==> src/rtl/dmem_arbiter.sv <==
// Two-requester arbiter in front of the single-port data memory; each access runs IDLE -> ACCESS -> DONE.
// Define ARB_ROUND_ROBIN_EN for alternating priority on simultaneous requests; otherwise r0 has fixed priority.
module dmem_arbiter #(
    parameter int ADDR_W  = 7,
    parameter int DATA_W  = 32,
    parameter int MEM_LAT = 0
) (
    input  logic              clk,
    input  logic              rst,
    input  logic              r0_req,
    input  logic              r0_we,
    input  logic [ADDR_W-1:0] r0_addr,
    input  logic [DATA_W-1:0] r0_wdata,
    output logic              r0_gnt,
    output logic              r0_done,
    output logic [DATA_W-1:0] r0_rdata,
    input  logic              r1_req,
    input  logic              r1_we,
    input  logic [ADDR_W-1:0] r1_addr,
    input  logic [DATA_W-1:0] r1_wdata,
    output logic              r1_gnt,
    output logic              r1_done,
    output logic [DATA_W-1:0] r1_rdata,
    output logic [ADDR_W-1:0] mem_addr,
    output logic [DATA_W-1:0] mem_wdata,
    output logic              mem_rd,
    output logic              mem_wr,
    input  logic [DATA_W-1:0] mem_rdata,
    output logic              busy
);
    typedef enum logic [1:0] {IDLE, ACCESS, DONE} state_t;

    localparam logic [2:0] LAST_CNT = 3'(MEM_LAT);

    state_t            state_q, state_d;
    logic              win_q, win_d;
    logic              we_q, we_d;
    logic [ADDR_W-1:0] addr_q, addr_d;
    logic [DATA_W-1:0] wdata_q, wdata_d;
    logic [2:0]        cnt_q, cnt_d;
    logic              gnt0_q, gnt0_d, gnt1_q, gnt1_d;
    logic [DATA_W-1:0] rdata0_q, rdata0_d, rdata1_q, rdata1_d;
    logic              pick;

`ifdef ARB_ROUND_ROBIN_EN
    // ptr_q holds the last winner; on a tie the other requester is served.
    logic ptr_q, ptr_d;
    assign pick = (r0_req && r1_req) ? ~ptr_q : ~r0_req;

    always_ff @(posedge clk or posedge rst) begin
        if (rst) ptr_q <= 1'b1;
        else     ptr_q <= ptr_d;
    end

    always_comb begin
        ptr_d = ptr_q;
        if (state_q == IDLE && (r0_req || r1_req)) ptr_d = pick;
    end
`else
    assign pick = ~r0_req;
`endif

    always_comb begin
        state_d  = state_q;
        win_d    = win_q;
        we_d     = we_q;
        addr_d   = addr_q;
        wdata_d  = wdata_q;
        cnt_d    = cnt_q;
        gnt0_d   = 1'b0;
        gnt1_d   = 1'b0;
        rdata0_d = rdata0_q;
        rdata1_d = rdata1_q;
        case (state_q)
            IDLE: begin
                if (r0_req || r1_req) begin
                    win_d   = pick;
                    we_d    = pick ? r1_we : r0_we;
                    addr_d  = pick ? r1_addr : r0_addr;
                    wdata_d = pick ? r1_wdata : r0_wdata;
                    cnt_d   = 3'd0;
                    gnt0_d  = ~pick;
                    gnt1_d  = pick;
                    state_d = ACCESS;
                end
            end
            ACCESS: begin
                if (we_q) begin
                    state_d = DONE;
                end else if (cnt_q == LAST_CNT) begin
                    state_d = DONE;
                    if (win_q) rdata1_d = mem_rdata;
                    else       rdata0_d = mem_rdata;
                end else begin
                    cnt_d = cnt_q + 3'd1;
                end
            end
            DONE:    state_d = IDLE;
            default: state_d = IDLE;
        endcase
    end

    always_ff @(posedge clk or posedge rst) begin
        if (rst) begin
            state_q  <= IDLE;
            win_q    <= 1'b0;
            we_q     <= 1'b0;
            addr_q   <= '0;
            wdata_q  <= '0;
            cnt_q    <= 3'd0;
            gnt0_q   <= 1'b0;
            gnt1_q   <= 1'b0;
            rdata0_q <= '0;
            rdata1_q <= '0;
        end else begin
            state_q  <= state_d;
            win_q    <= win_d;
            we_q     <= we_d;
            addr_q   <= addr_d;
            wdata_q  <= wdata_d;
            cnt_q    <= cnt_d;
            gnt0_q   <= gnt0_d;
            gnt1_q   <= gnt1_d;
            rdata0_q <= rdata0_d;
            rdata1_q <= rdata1_d;
        end
    end

    // Memory strobes decode straight from state so an async reset drops them at once.
    assign mem_addr  = (state_q == ACCESS) ? addr_q : '0;
    assign mem_wdata = (state_q == ACCESS) ? wdata_q : '0;
    assign mem_wr    = (state_q == ACCESS) && we_q;
    assign mem_rd    = (state_q == ACCESS) && !we_q;
    assign r0_gnt    = gnt0_q;
    assign r1_gnt    = gnt1_q;
    assign r0_done   = (state_q == DONE) && !win_q;
    assign r1_done   = (state_q == DONE) && win_q;
    assign r0_rdata  = rdata0_q;
    assign r1_rdata  = rdata1_q;
    assign busy      = (state_q != IDLE);
endmodule

==> config.mk <==
export PLATFORM = asap7
export DESIGN_NAME = dmem_arbiter
export DESIGN_NICKNAME = d
export VERILOG_FILES = /design/src/rtl/dmem_arbiter.sv
export SDC_FILE = /design/constraint.sdc
export NUM_CORES = 1
export LEC_CHECK = 0
export ABC_AREA = 1
export BUFFER_PORTS_ARGS = -buffer_cell BUFx2_ASAP7_75t_R
export CORE_ASPECT_RATIO = 1.1
export CORE_UTILIZATION = 48
export CORNER = BC
export DETAILED_ROUTE_END_ITERATION = 10
export GPL_TIMING_DRIVEN = 0
export PLACE_DENSITY = 0.78
export SLEW_MARGIN = 30
export SYNTH_ARGS = -nofsm -noshare
export SYNTH_HDL_FRONTEND = slang
export SYNTH_SLANG_ARGS = --single-unit
export TNS_END_PERCENT = 5
==> constraint.sdc <==
# times in ps, capacitances in fF
create_clock -name clk -period 265 [get_ports clk]
set_input_delay 66.25 -clock clk [delete_from_list [all_inputs] [get_ports clk]]
set_output_delay 66.25 -clock clk [all_outputs]
set_load 2 [all_outputs]
==> summary.md, run 1 <==
| Metric | Value |
|---|---|
| Actual slew at the worst max-slew pin | `79.0 ps` |
| Fin crit share | `95.8%` |
| DR iter-0 viols | `155` |
| Port Buf Inserts | `225` |
| IO Count | `226` |
| Slew headroom | `75.3%` |
| Sequential area share after synthesis | `43.8%` |
| Starting Density | `49.2%` |
| Final setup viols | `0` |
| First-pass DRT Iterations | `4` |
| Core footprint | `197 um^2` |
| Seq. cell area | `42.5 um^2` |
| Placed cell count | `1151` |
| Most common cell after layout, fill and taps aside | `BUFx2` |
| Placement Setup Slack | `27.6 ps` |
| Die area | `263 um^2` |
| FF-to-FF Start | `state_q[0]` |
| Root Buffer | `BUFx4` |
| # nets final | `1170` |
| Worst-path clk slew | `24 ps` |
| Yosys cell types | `17` |
| Avg Cell Area, Syn | `0.138 um^2` |
| Post-DP HPWL | `1.72 mm` |
| Final hold vios | `0` |
| Total track usage | `9.81%` |
| Unrepaired setup endpoints after global routing | `no` |
| CP Class | `reg2out` |
| Leakage | `57.5 nW` |
| Crit path max fanout | `10` |
| Total CTS buffers | `9` |
| ANT cells | `0` |
| Final wirelength | `2.10 mm` |
| Final clock skew | `3.36 ps` |
| Minimum clock period after layout | `254 ps` |
| Worst r2r path cells | `8` |
| Post-Synthesis Cell Area | `96.8 um^2` |
| Max Root-Sink Buffers | `2` |
| # rows | `54` |
| CP Launch Point | `state_q[0]` |
| CTS HTree Levels | `3` |
| Syn Inst Count | `704` |
| Status | `complete, no violations` |
| Final WS setup | `11.0 ps` |
| CP arrival | `188 ps` |
| Die Width | `15.5 um` |
| Multi-input gate area | `45.4 um^2` |
| DRC viols | `0` |
| Die span in y | `16.9 um` |
| Critical path destination | `mem_wdata[9]` |
| Largest net degree at the start of global routing | `43` |
| Area growth from synthesis to layout | `28.4%` |
| CTS tree | `built` |
| Number of global-route vias before repair | `6742` |
| RR Endpoint | `r1_rdata[0]` |
| CP Capture Type | `primary output` |
| FF-to-FF setup slack | `57 ps` |
| PD cells | `29900 nW/um^2` |
| Vias | `7020` |
| MaxCap Viol Count | `0` |
| Setup TNS | `0 ps` |
| Worst skew pair latency | `50 ps` |
| Cell taking the most area after synthesis | `DFFASRHQNx1` |
| Slew Viols, Final | `0` |
| Mean routed wirelength per cell | `1.80 um` |
| Max VDD drop | `8.46 mV` |
| Fmax | `3940 MHz` |
| Worst hold path class | `in2async` |
| Grt ovf | `0` |
| First-pass GRT wire length | `3.33 mm` |
| Startpoint types | `flop` |
| Synth top area share | `43.8%` |
| Post-route antenna net violation count | `0` |
| WP data required | `199 ps` |
| GP Congestion | `0.563` |
| CTS hold repair buffers | `0` |
| Clk sinks | `112` |
| Avg Vias per Cell | `6.02` |
| Most frequent cells in the layout | `261 x BUFx2, 115 x INVx1, 112 x DFFASRHQNx1, 112 x TIEHIx1, 110 x NAND2x1` |
| Synth area leaders | `DFFASRHQNx1 44%, OAI21x1 13%, NAND3x1 11%` |
| Number of fill cells in the layout | `1084` |
| Yosys Warn Count | `1` |
| Layout Cells excl Fill | `1167` |
| #FFs+latches synth | `112` |
| Share of cells above drive strength 1 | `28.5%` |
critical path, stage by stage, from the launching register on:
cell and delay, ps:
DFFASRHQNx1 47, INVx1 16, NAND2x2 17, BUFx3 25
NOR2x1 11, BUFx2 17
per-stage QoR:
stage | hold slack (ps) | power [mW] | util, % | instance area (um^2)
after floorplan | 48.5 | 2.83 | - | 102
after global placement | 43.9 | 3.35 | 61.6 | 121
after detailed placement | 44.2 | 3.37 | 62.1 | 122
after CTS | 18.0 | 3.74 | 63.1 | 124
after global routing | 17.4 | 3.87 | 63.2 | 124
final | 19.8 | 3.72 | 63.2 | 124
worst min-delay path by stage:
stage                 startpoint      endpoint  slack, ps  cells after the start
finish                       rst     addr_q[1]         20                      2
global route                 rst     addr_q[3]         17                      2
CTS                          rst     addr_q[3]         18                      2
detailed placement   r0_rdata[6]   r0_rdata[6]         44                      3
global placement    r0_rdata[18]  r0_rdata[18]         44                      3
floorplan            r0_rdata[0]   r0_rdata[0]         48                      3
report_power, final:
group          total (mW)  switching (mW)  internal, mW
Sequential           1.26           0.169          1.09
Clock               0.375           0.221         0.154
Combinational        2.09            1.33         0.761
Total                3.72            1.72          2.00
logic make-up (layout without fill, tap and decap cells):
logic type / Yosys count / count (layout) / share of synthesized area, %
compound gates: 151 / 151 / 17.0
buf+inv: 167 / 411 / 9.19
flops: 112 / 112 / 43.8
other cells: 1 / 112 / 0.0452
simple gates: 273 / 273 / 30.0
routing by layer:
metal | track usage (%) | wire (um) | up-vias
M3 | 19.6 | 1010 | 469
M7 | 0 | 0 | -
M4 | 5.21 | 295 | 103
M5 | 2.62 | 78 | 2
M1 | - | - | 2758
M6 | 0 | 0 | 0
M2 | 20.7 | 710 | 3688
state kept, by name, summed over array words and instances, names as in the netlist:
register,count
we_q,1
addr_q,7
wdata_q,32
r1_gnt,1
state_q,2
cnt_q,3
r0_rdata,32
win_q,1
r1_rdata,32
r0_gnt,1
Yosys cell counts:
| master | n |
|---|---|
| OA21x2 | 2 |
| DFFASRHQNx1 | 112 |
| AOI21x1 | 2 |
| AO21x1 | 40 |
| INVx1 | 116 |
| NOR3x1 | 1 |
| BUFx3 | 7 |
| TIEHIx1 | 1 |
| AND3x1 | 4 |
| NAND2x1 | 110 |
| NOR2x1 | 87 |
| OAI21x1 | 107 |
| NAND3x1 | 67 |
| NOR2x2 | 1 |
| AND2x2 | 1 |
| BUFx2 | 44 |
| NAND2x2 | 2 |
repair_timing:
action                                  CTS  global route
cloned                                    0             0
pin swaps                                 1             0
endpoints found under the setup margin   42             2
resized for setup                         5             4
setup buffers                             2             0
cell type report:
class | instances | area share (%)
plain buffers | 49 | 3.07
clock buffers | 12 | 1.21
clock inverters | 4 | 0.328
inverters | 116 | 4.11
multi-input cells | 424 | 36.5
flip-flops and latches | 112 | 34.2
well taps | 108 | 2.53
tie cells | 112 | 3.94
repair buffers | 230 | 14.1
Power figures use the tool's default switching activity.
==> run 2, diff against run 1 <==
--- a/config.mk
+++ b/config.mk
@@ -8,11 +8,12 @@
 export ABC_AREA = 1
 export BUFFER_PORTS_ARGS = -buffer_cell BUFx2_ASAP7_75t_R
 export CORE_ASPECT_RATIO = 1.1
-export CORE_UTILIZATION = 48
+export CORE_UTILIZATION = 55
 export CORNER = BC
+export CTS_BUF_LIST = BUFx2_ASAP7_75t_R BUFx4_ASAP7_75t_R BUFx8_ASAP7_75t_R
 export DETAILED_ROUTE_END_ITERATION = 10
 export GPL_TIMING_DRIVEN = 0
-export PLACE_DENSITY = 0.78
+export PLACE_DENSITY = 0.85
 export SLEW_MARGIN = 30
 export SYNTH_ARGS = -nofsm -noshare
 export SYNTH_HDL_FRONTEND = slang
==> constraint.sdc (replaced) <==
# times in ps, capacitances in fF
create_clock -name clk -period 260 [get_ports clk]
set_input_delay 65 -clock clk [delete_from_list [all_inputs] [get_ports clk]]
set_output_delay 65 -clock clk [all_outputs]
set_load 2 [all_outputs]
==> summary.md, run 2 (synthesized netlist as in run 1, its figures left out) <==
| Metric | Value |
|---|---|
| PD cells | `30300 nW/um^2` |
| Max stage delay on crit path | `46 ps` |
| Port Buf Inserts | `225` |
| Area growth from synthesis to layout | `28.1%` |
| Total CTS buffers | `9` |
| Most common cell after layout, fill and taps aside | `BUFx2` |
| Area of placed instances | `122 um^2` |
| Most frequent cells in the layout | `262 x BUFx2, 115 x INVx1, 112 x DFFASRHQNx1, 112 x TIEHIx1, 110 x NAND2x1` |
| Number of fill cells in the layout | `895` |
| Share of cells above drive strength 1 | `28.6%` |
| Final wirelength | `2.01 mm` |
| Multi-input gate area | `45.4 um^2` |
| Slew headroom | `81.7%` |
| Post-route antenna net violation count | `0` |
| Starting Density | `55.9%` |
| CTS hold repair buffers | `0` |
| Post-DP HPWL | `1.67 mm` |
| Worst skew pair latency | `49 ps` |
| Largest net degree at the start of global routing | `40` |
| Worst-path clk slew | `23 ps` |
| CTS HTree Levels | `3` |
| Avg Vias per Cell | `5.99` |
| Slowest-stage cell, CP | `DFFASRHQNx1` |
| CP Capture Type | `primary output` |
| Clk sinks | `112` |
| WP data required | `195 ps` |
| Total Power | `3.76 mW` |
| IO Count | `226` |
| Final hold vios | `0` |
| Unrepaired setup endpoints after global routing | `no` |
| # rows | `51` |
| ANT cells | `0` |
| Startpoint types | `flop` |
| CP Class | `reg2out` |
| Final clock skew | `3.12 ps` |
| Grt ovf | `0` |
| First-pass GRT wire length | `3.26 mm` |
| Actual slew at the worst max-slew pin | `58.5 ps` |
| Minimum clock period after layout | `253 ps` |
| Crit path max fanout | `10` |
| Fin crit share | `97.2%` |
| Seq. cell area | `42.5 um^2` |
| Number of global-route vias before repair | `6913` |
| CP bufs+invs | `3` |
| Fmax | `3960 MHz` |
| Max Root-Sink Buffers | `2` |
| Die span in y | `15.9 um` |
| Core footprint | `173 um^2` |
| CTS tree | `built` |
| Final setup viols | `0` |
| DR iter-0 viols | `86` |
| Total track usage | `10.9%` |
| Slew Viols, Final | `0` |
| # nets final | `1171` |
| Crit-path cells | `INVx1 -> NAND2x2 -> BUFx3 -> NOR2x1 -> BUFx2` |
| DRC viols | `0` |
| Root Buffer | `BUFx4` |
| Setup TNS | `0 ps` |
| Status | `complete, no violations` |
| Final WS setup | `7.28 ps` |
| Mean routed wirelength per cell | `1.73 um` |
| MaxCap Viol Count | `0` |
| Delay-heaviest family, CP | `buffers and inverters` |
| Die area | `233 um^2` |
| Vias | `6960` |
| Worst hold path class | `in2async` |
| GP Congestion | `0.576` |
| Max VDD drop | `8.50 mV` |
| CP arrival | `188 ps` |
| Die Width | `14.7 um` |
| First-pass DRT Iterations | `3` |
| Cell area after layout | `124 um^2` |
| Placement Setup Slack | `25.9 ps` |
| Final core utilization | `71.6%` |
| Leakage | `57.4 nW` |
## run 2: power by group
group / switching (mW) / internal [mW] / leakage, nW / total, mW
clock network: 0.214 / 0.132 / 1.28 / 0.346
registers: 0.170 / 1.11 / 12.9 / 1.28
logic: 1.36 / 0.780 / 43.2 / 2.14
## run 2: worst paths after layout
path,from,endpoint,slack (ps),depth (start not counted)
min in group clk,mem_rdata[30],r1_rdata[30],31,3
setup / recovery,state_q[0],mem_wdata[7],7,5
setup reg to reg,state_q[0],r0_rdata[16],58,8
hold reg to reg,r1_rdata[25],r1_rdata[25],44,3
max in group asynchronous,rst,r0_rdata[26],167,4
hold / removal,rst,addr_q[5],21,2
## run 2: layout make-up
cell class / count / area share, %
plain buffers: 49 / 3.10
clock buffers: 12 / 1.08
clock inverters: 4 / 0.270
inverters: 116 / 4.11
multi-input cells: 424 / 36.6
flip-flops and latches: 112 / 34.2
well taps: 102 / 2.40
tie cells: 112 / 3.95
repair buffers: 231 / 14.2
## run 2: metal layers
layer / wire [um] / vias to the layer above / GRT usage [%] / share of wire, %
M7: 0 / - / 0 / 0
M6: 0 / 0 / 0 / 0
M5: 95 / 0 / 3.37 / 4.7
M4: 305 / 104 / 6.15 / 15
M3: 958 / 476 / 21.8 / 48
M2: 654 / 3620 / 22.2 / 32
M1: - / 2760 / - / -
## run 2: what timing repair did
action | CTS | global route
gates resized for setup | 6 | 4
endpoints found under the setup margin | 42 | 3
pin swaps | 1 | 0
setup buffers | 3 | 0
## run 2: worst register-to-register path: stages, from the launching register on
cell	delay (ps)
DFFASRHQNx1	46
INVx1	16
NAND2x2	19
BUFx3	18
NOR2x2	11
NAND2x2	24
BUFx3	30
OAI21x1	15
NAND2x1	9
## run 2: per-stage QoR
| stage | std cells | hold slack, ps |
|---|---|---|
| finish | 1162 | 20.7 |
| floorplan | 815 | 48.5 |
| detailed placement | 1145 | 44.2 |
| global route | 1162 | 18.8 |
| global placement | 1142 | 43.9 |
| CTS | 1162 | 20.3 |
==> run 3, diff against run 2 <==
--- a/config.mk
+++ b/config.mk
@@ -5,15 +5,15 @@
 export SDC_FILE = /design/constraint.sdc
 export NUM_CORES = 1
 export LEC_CHECK = 0
-export ABC_AREA = 1
+export ABC_AREA = 0
 export BUFFER_PORTS_ARGS = -buffer_cell BUFx2_ASAP7_75t_R
 export CORE_ASPECT_RATIO = 1.1
-export CORE_UTILIZATION = 55
+export CORE_UTILIZATION = 53
 export CORNER = BC
 export CTS_BUF_LIST = BUFx2_ASAP7_75t_R BUFx4_ASAP7_75t_R BUFx8_ASAP7_75t_R
 export DETAILED_ROUTE_END_ITERATION = 10
 export GPL_TIMING_DRIVEN = 0
-export PLACE_DENSITY = 0.85
+export PLACE_DENSITY_LB_ADDON = 0.2
 export SLEW_MARGIN = 30
 export SYNTH_ARGS = -nofsm -noshare
 export SYNTH_HDL_FRONTEND = slang
==> summary.md, run 3 <==
| Metric | Value |
|---|---|
| Status | `complete, no violations` |
| Startpoint types | `flop` |
| Post-Synthesis Cell Area | `82.8 um^2` |
| Worst-path clk slew | `24 ps` |
| Clk sinks | `112` |
| PD cells | `32900 nW/um^2` |
| Max Root-Sink Buffers | `2` |
| Actual slew at the worst max-slew pin | `90.3 ps` |
| Fmax | `3940 MHz` |
| Worst hold path class | `in2async` |
| Area growth from synthesis to layout | `32.0%` |
| Starting Density | `53.8%` |
| Placed cell count | `1012` |
| DRC viols | `0` |
| Vias | `6326` |
| Largest net degree at the start of global routing | `42` |
| CTS HTree Levels | `3` |
| Number of global-route vias before repair | `6368` |
| WP data required | `195 ps` |
| XOR/XNOR share of the synthesized area | `0%` |
| Largest family of logic cells by synthesized area | `compound AO/OA/AOI/OAI gates` |
| Leakage | `54.4 nW` |
| ANT cells | `0` |
| Final core utilization | `71.0%` |
| Final hold vios | `0` |
| Area of placed instances | `108 um^2` |
| Total CTS buffers | `9` |
| Syn Inst Count | `578` |
| Post-synthesis adder-cell area fraction | `0%` |
| Post-DP HPWL | `1.48 mm` |
| CP Class | `reg2out` |
| Die Width | `13.9 um` |
| Share of cells above drive strength 1 | `42.0%` |
| Total track usage | `10.8%` |
| Main synth FF type | `DFFASRHQNx1` |
| First-pass GRT wire length | `2.98 mm` |
| Avg Vias per Cell | `6.15` |
| Core footprint | `154 um^2` |
| Max VDD drop | `7.43 mV` |
| Cell taking the most area after synthesis | `DFFASRHQNx1` |
| Synth area leaders | `DFFASRHQNx1 51%, NAND2x1 11%, OA21x2 8.0%` |
| Count leader, synth | `INVx1` |
| Root Buffer | `BUFx4` |
| Most frequent cells in the layout | `243 x BUFx2, 112 x INVx1, 112 x DFFASRHQNx1, 112 x TIEHIx1, 104 x NAND2x1` |
| # rows | `48` |
| Avg Cell Area, Syn | `0.143 um^2` |
| Unrepaired setup endpoints after global routing | `yes` |
| # nets final | `1044` |
| Worst skew pair latency | `49 ps` |
| Fin crit share | `97.7%` |
| Most common cell after layout, fill and taps aside | `BUFx2` |
| #FFs+latches synth | `112` |
| CP arrival | `189 ps` |
| CTS tree | `built` |
| Die area | `210 um^2` |
| Compound-Gate Fraction of Synth Area | `20.4%` |
| Slew Viols, Final | `0` |
| Layout Cells excl Fill | `1029` |
| Total Power | `3.59 mW` |
| Grt ovf | `0` |
| Sequential area share after synthesis | `51.3%` |
| Asr flop ratio synth | `100%` |
| CP Capture Type | `primary output` |
| Cell area after layout | `109 um^2` |
| Yosys cell types | `22` |
| Final clock skew | `3.23 ps` |
| Crit path max fanout | `10` |
| Die span in y | `15.1 um` |
| IO Count | `226` |
| Port Buf Inserts | `225` |
| Yosys Warn Count | `1` |
| Final wirelength | `1.84 mm` |
| MaxCap Viol Count | `0` |
| Setup TNS | `0 ps` |
| First-pass DRT Iterations | `4` |
| Post-route antenna net violation count | `0` |
| Synth top area share | `51.3%` |
| DR iter-0 viols | `121` |
| Final setup viols | `0` |
| Mean routed wirelength per cell | `1.79 um` |
| Slew headroom | `71.8%` |
| Simple-gate area share of the yosys netlist | `17.1%` |
| Minimum clock period after layout | `254 ps` |
| Top cells by count, synth | `114 x INVx1, 112 x DFFASRHQNx1, 105 x NAND2x1` |
| GP Congestion | `0.559` |
[run 3: layout make-up]
| cell class | instances | area, um^2 |
|---|---|---|
| Fill cell | 787 | 44.6 |
| Sequential cell | 112 | 42.5 |
| Multi-Input combinational cell | 313 | 31.2 |
| Timing Repair Buffer | 228 | 17.1 |
| Inverter | 115 | 5.09 |
| Tie cell | 112 | 4.90 |
| Buffer | 37 | 4.21 |
| Tap cell | 96 | 2.80 |
| Clock buffer | 11 | 1.17 |
| Clock inverter | 5 | 0.379 |
[run 3: path summary, 6_finish.rpt]
check | startpoint | endpoint | slack [ps] | depth (start not counted)
worst min register to register | wdata_q[28] | wdata_q[28] | 41 | 1
worst min-delay path | rst | r1_rdata[26] | 24 | 2
max in group asynchronous | rst | addr_q[2] | 152 | 4
min in group clk | mem_rdata[24] | r1_rdata[24] | 28 | 2
worst max-delay path | state_q[0] | mem_wdata[28] | 6 | 5
worst max register to register | cnt_q[0] | r1_rdata[17] | 64 | 6
[run 3: metal layers]
layer	wire, um	GRT usage (%)	up-vias
M7	0	0	-
M5	126	5.05	0
M3	916	22.3	470
M4	218	4.55	138
M1	-	-	2385
M6	0	0	0
M2	577	21.3	3333
[run 3: per-stage QoR]
step	hold WS, ps	setup WS, ps
finish	24.2	5.95
global route	22.2	-0.791
CTS	25.7	1.05
detailed placement	40.8	28.0
global placement	40.5	28.6
floorplan	39.5	55.3
[run 3: cell families after synthesis]
| group | Yosys count |
|---|---|
| other cells | 1 |
| compound gates | 154 |
| simple gates | 159 |
| buf+inv | 152 |
| flops | 112 |
[run 3: critical path, cell delays in order, from the launching register on]
cell	delay, ps
DFFASRHQNx1	49
INVx2	14
NAND2x2	17
BUFx3	26
NOR2x1	12
BUFx2	17
[run 3: power breakdown]
part	internal [mW]	leakage [nW]	switching [mW]	total, mW
registers	1.15	13.5	0.270	1.42
logic	0.933	39.7	0.910	1.84
clock network	0.116	1.14	0.213	0.329
total	2.20	54.4	1.39	3.59
[run 3: repair_timing]
item / 4_1_cts / 5_1_grt
hold buffers: 0 / 0
cloned: 0 / 0
gates resized for setup: 5 / 1
setup buffers: 1 / 0
setup endpoints to repair: 39 / 39
pin swaps: 0 / 0
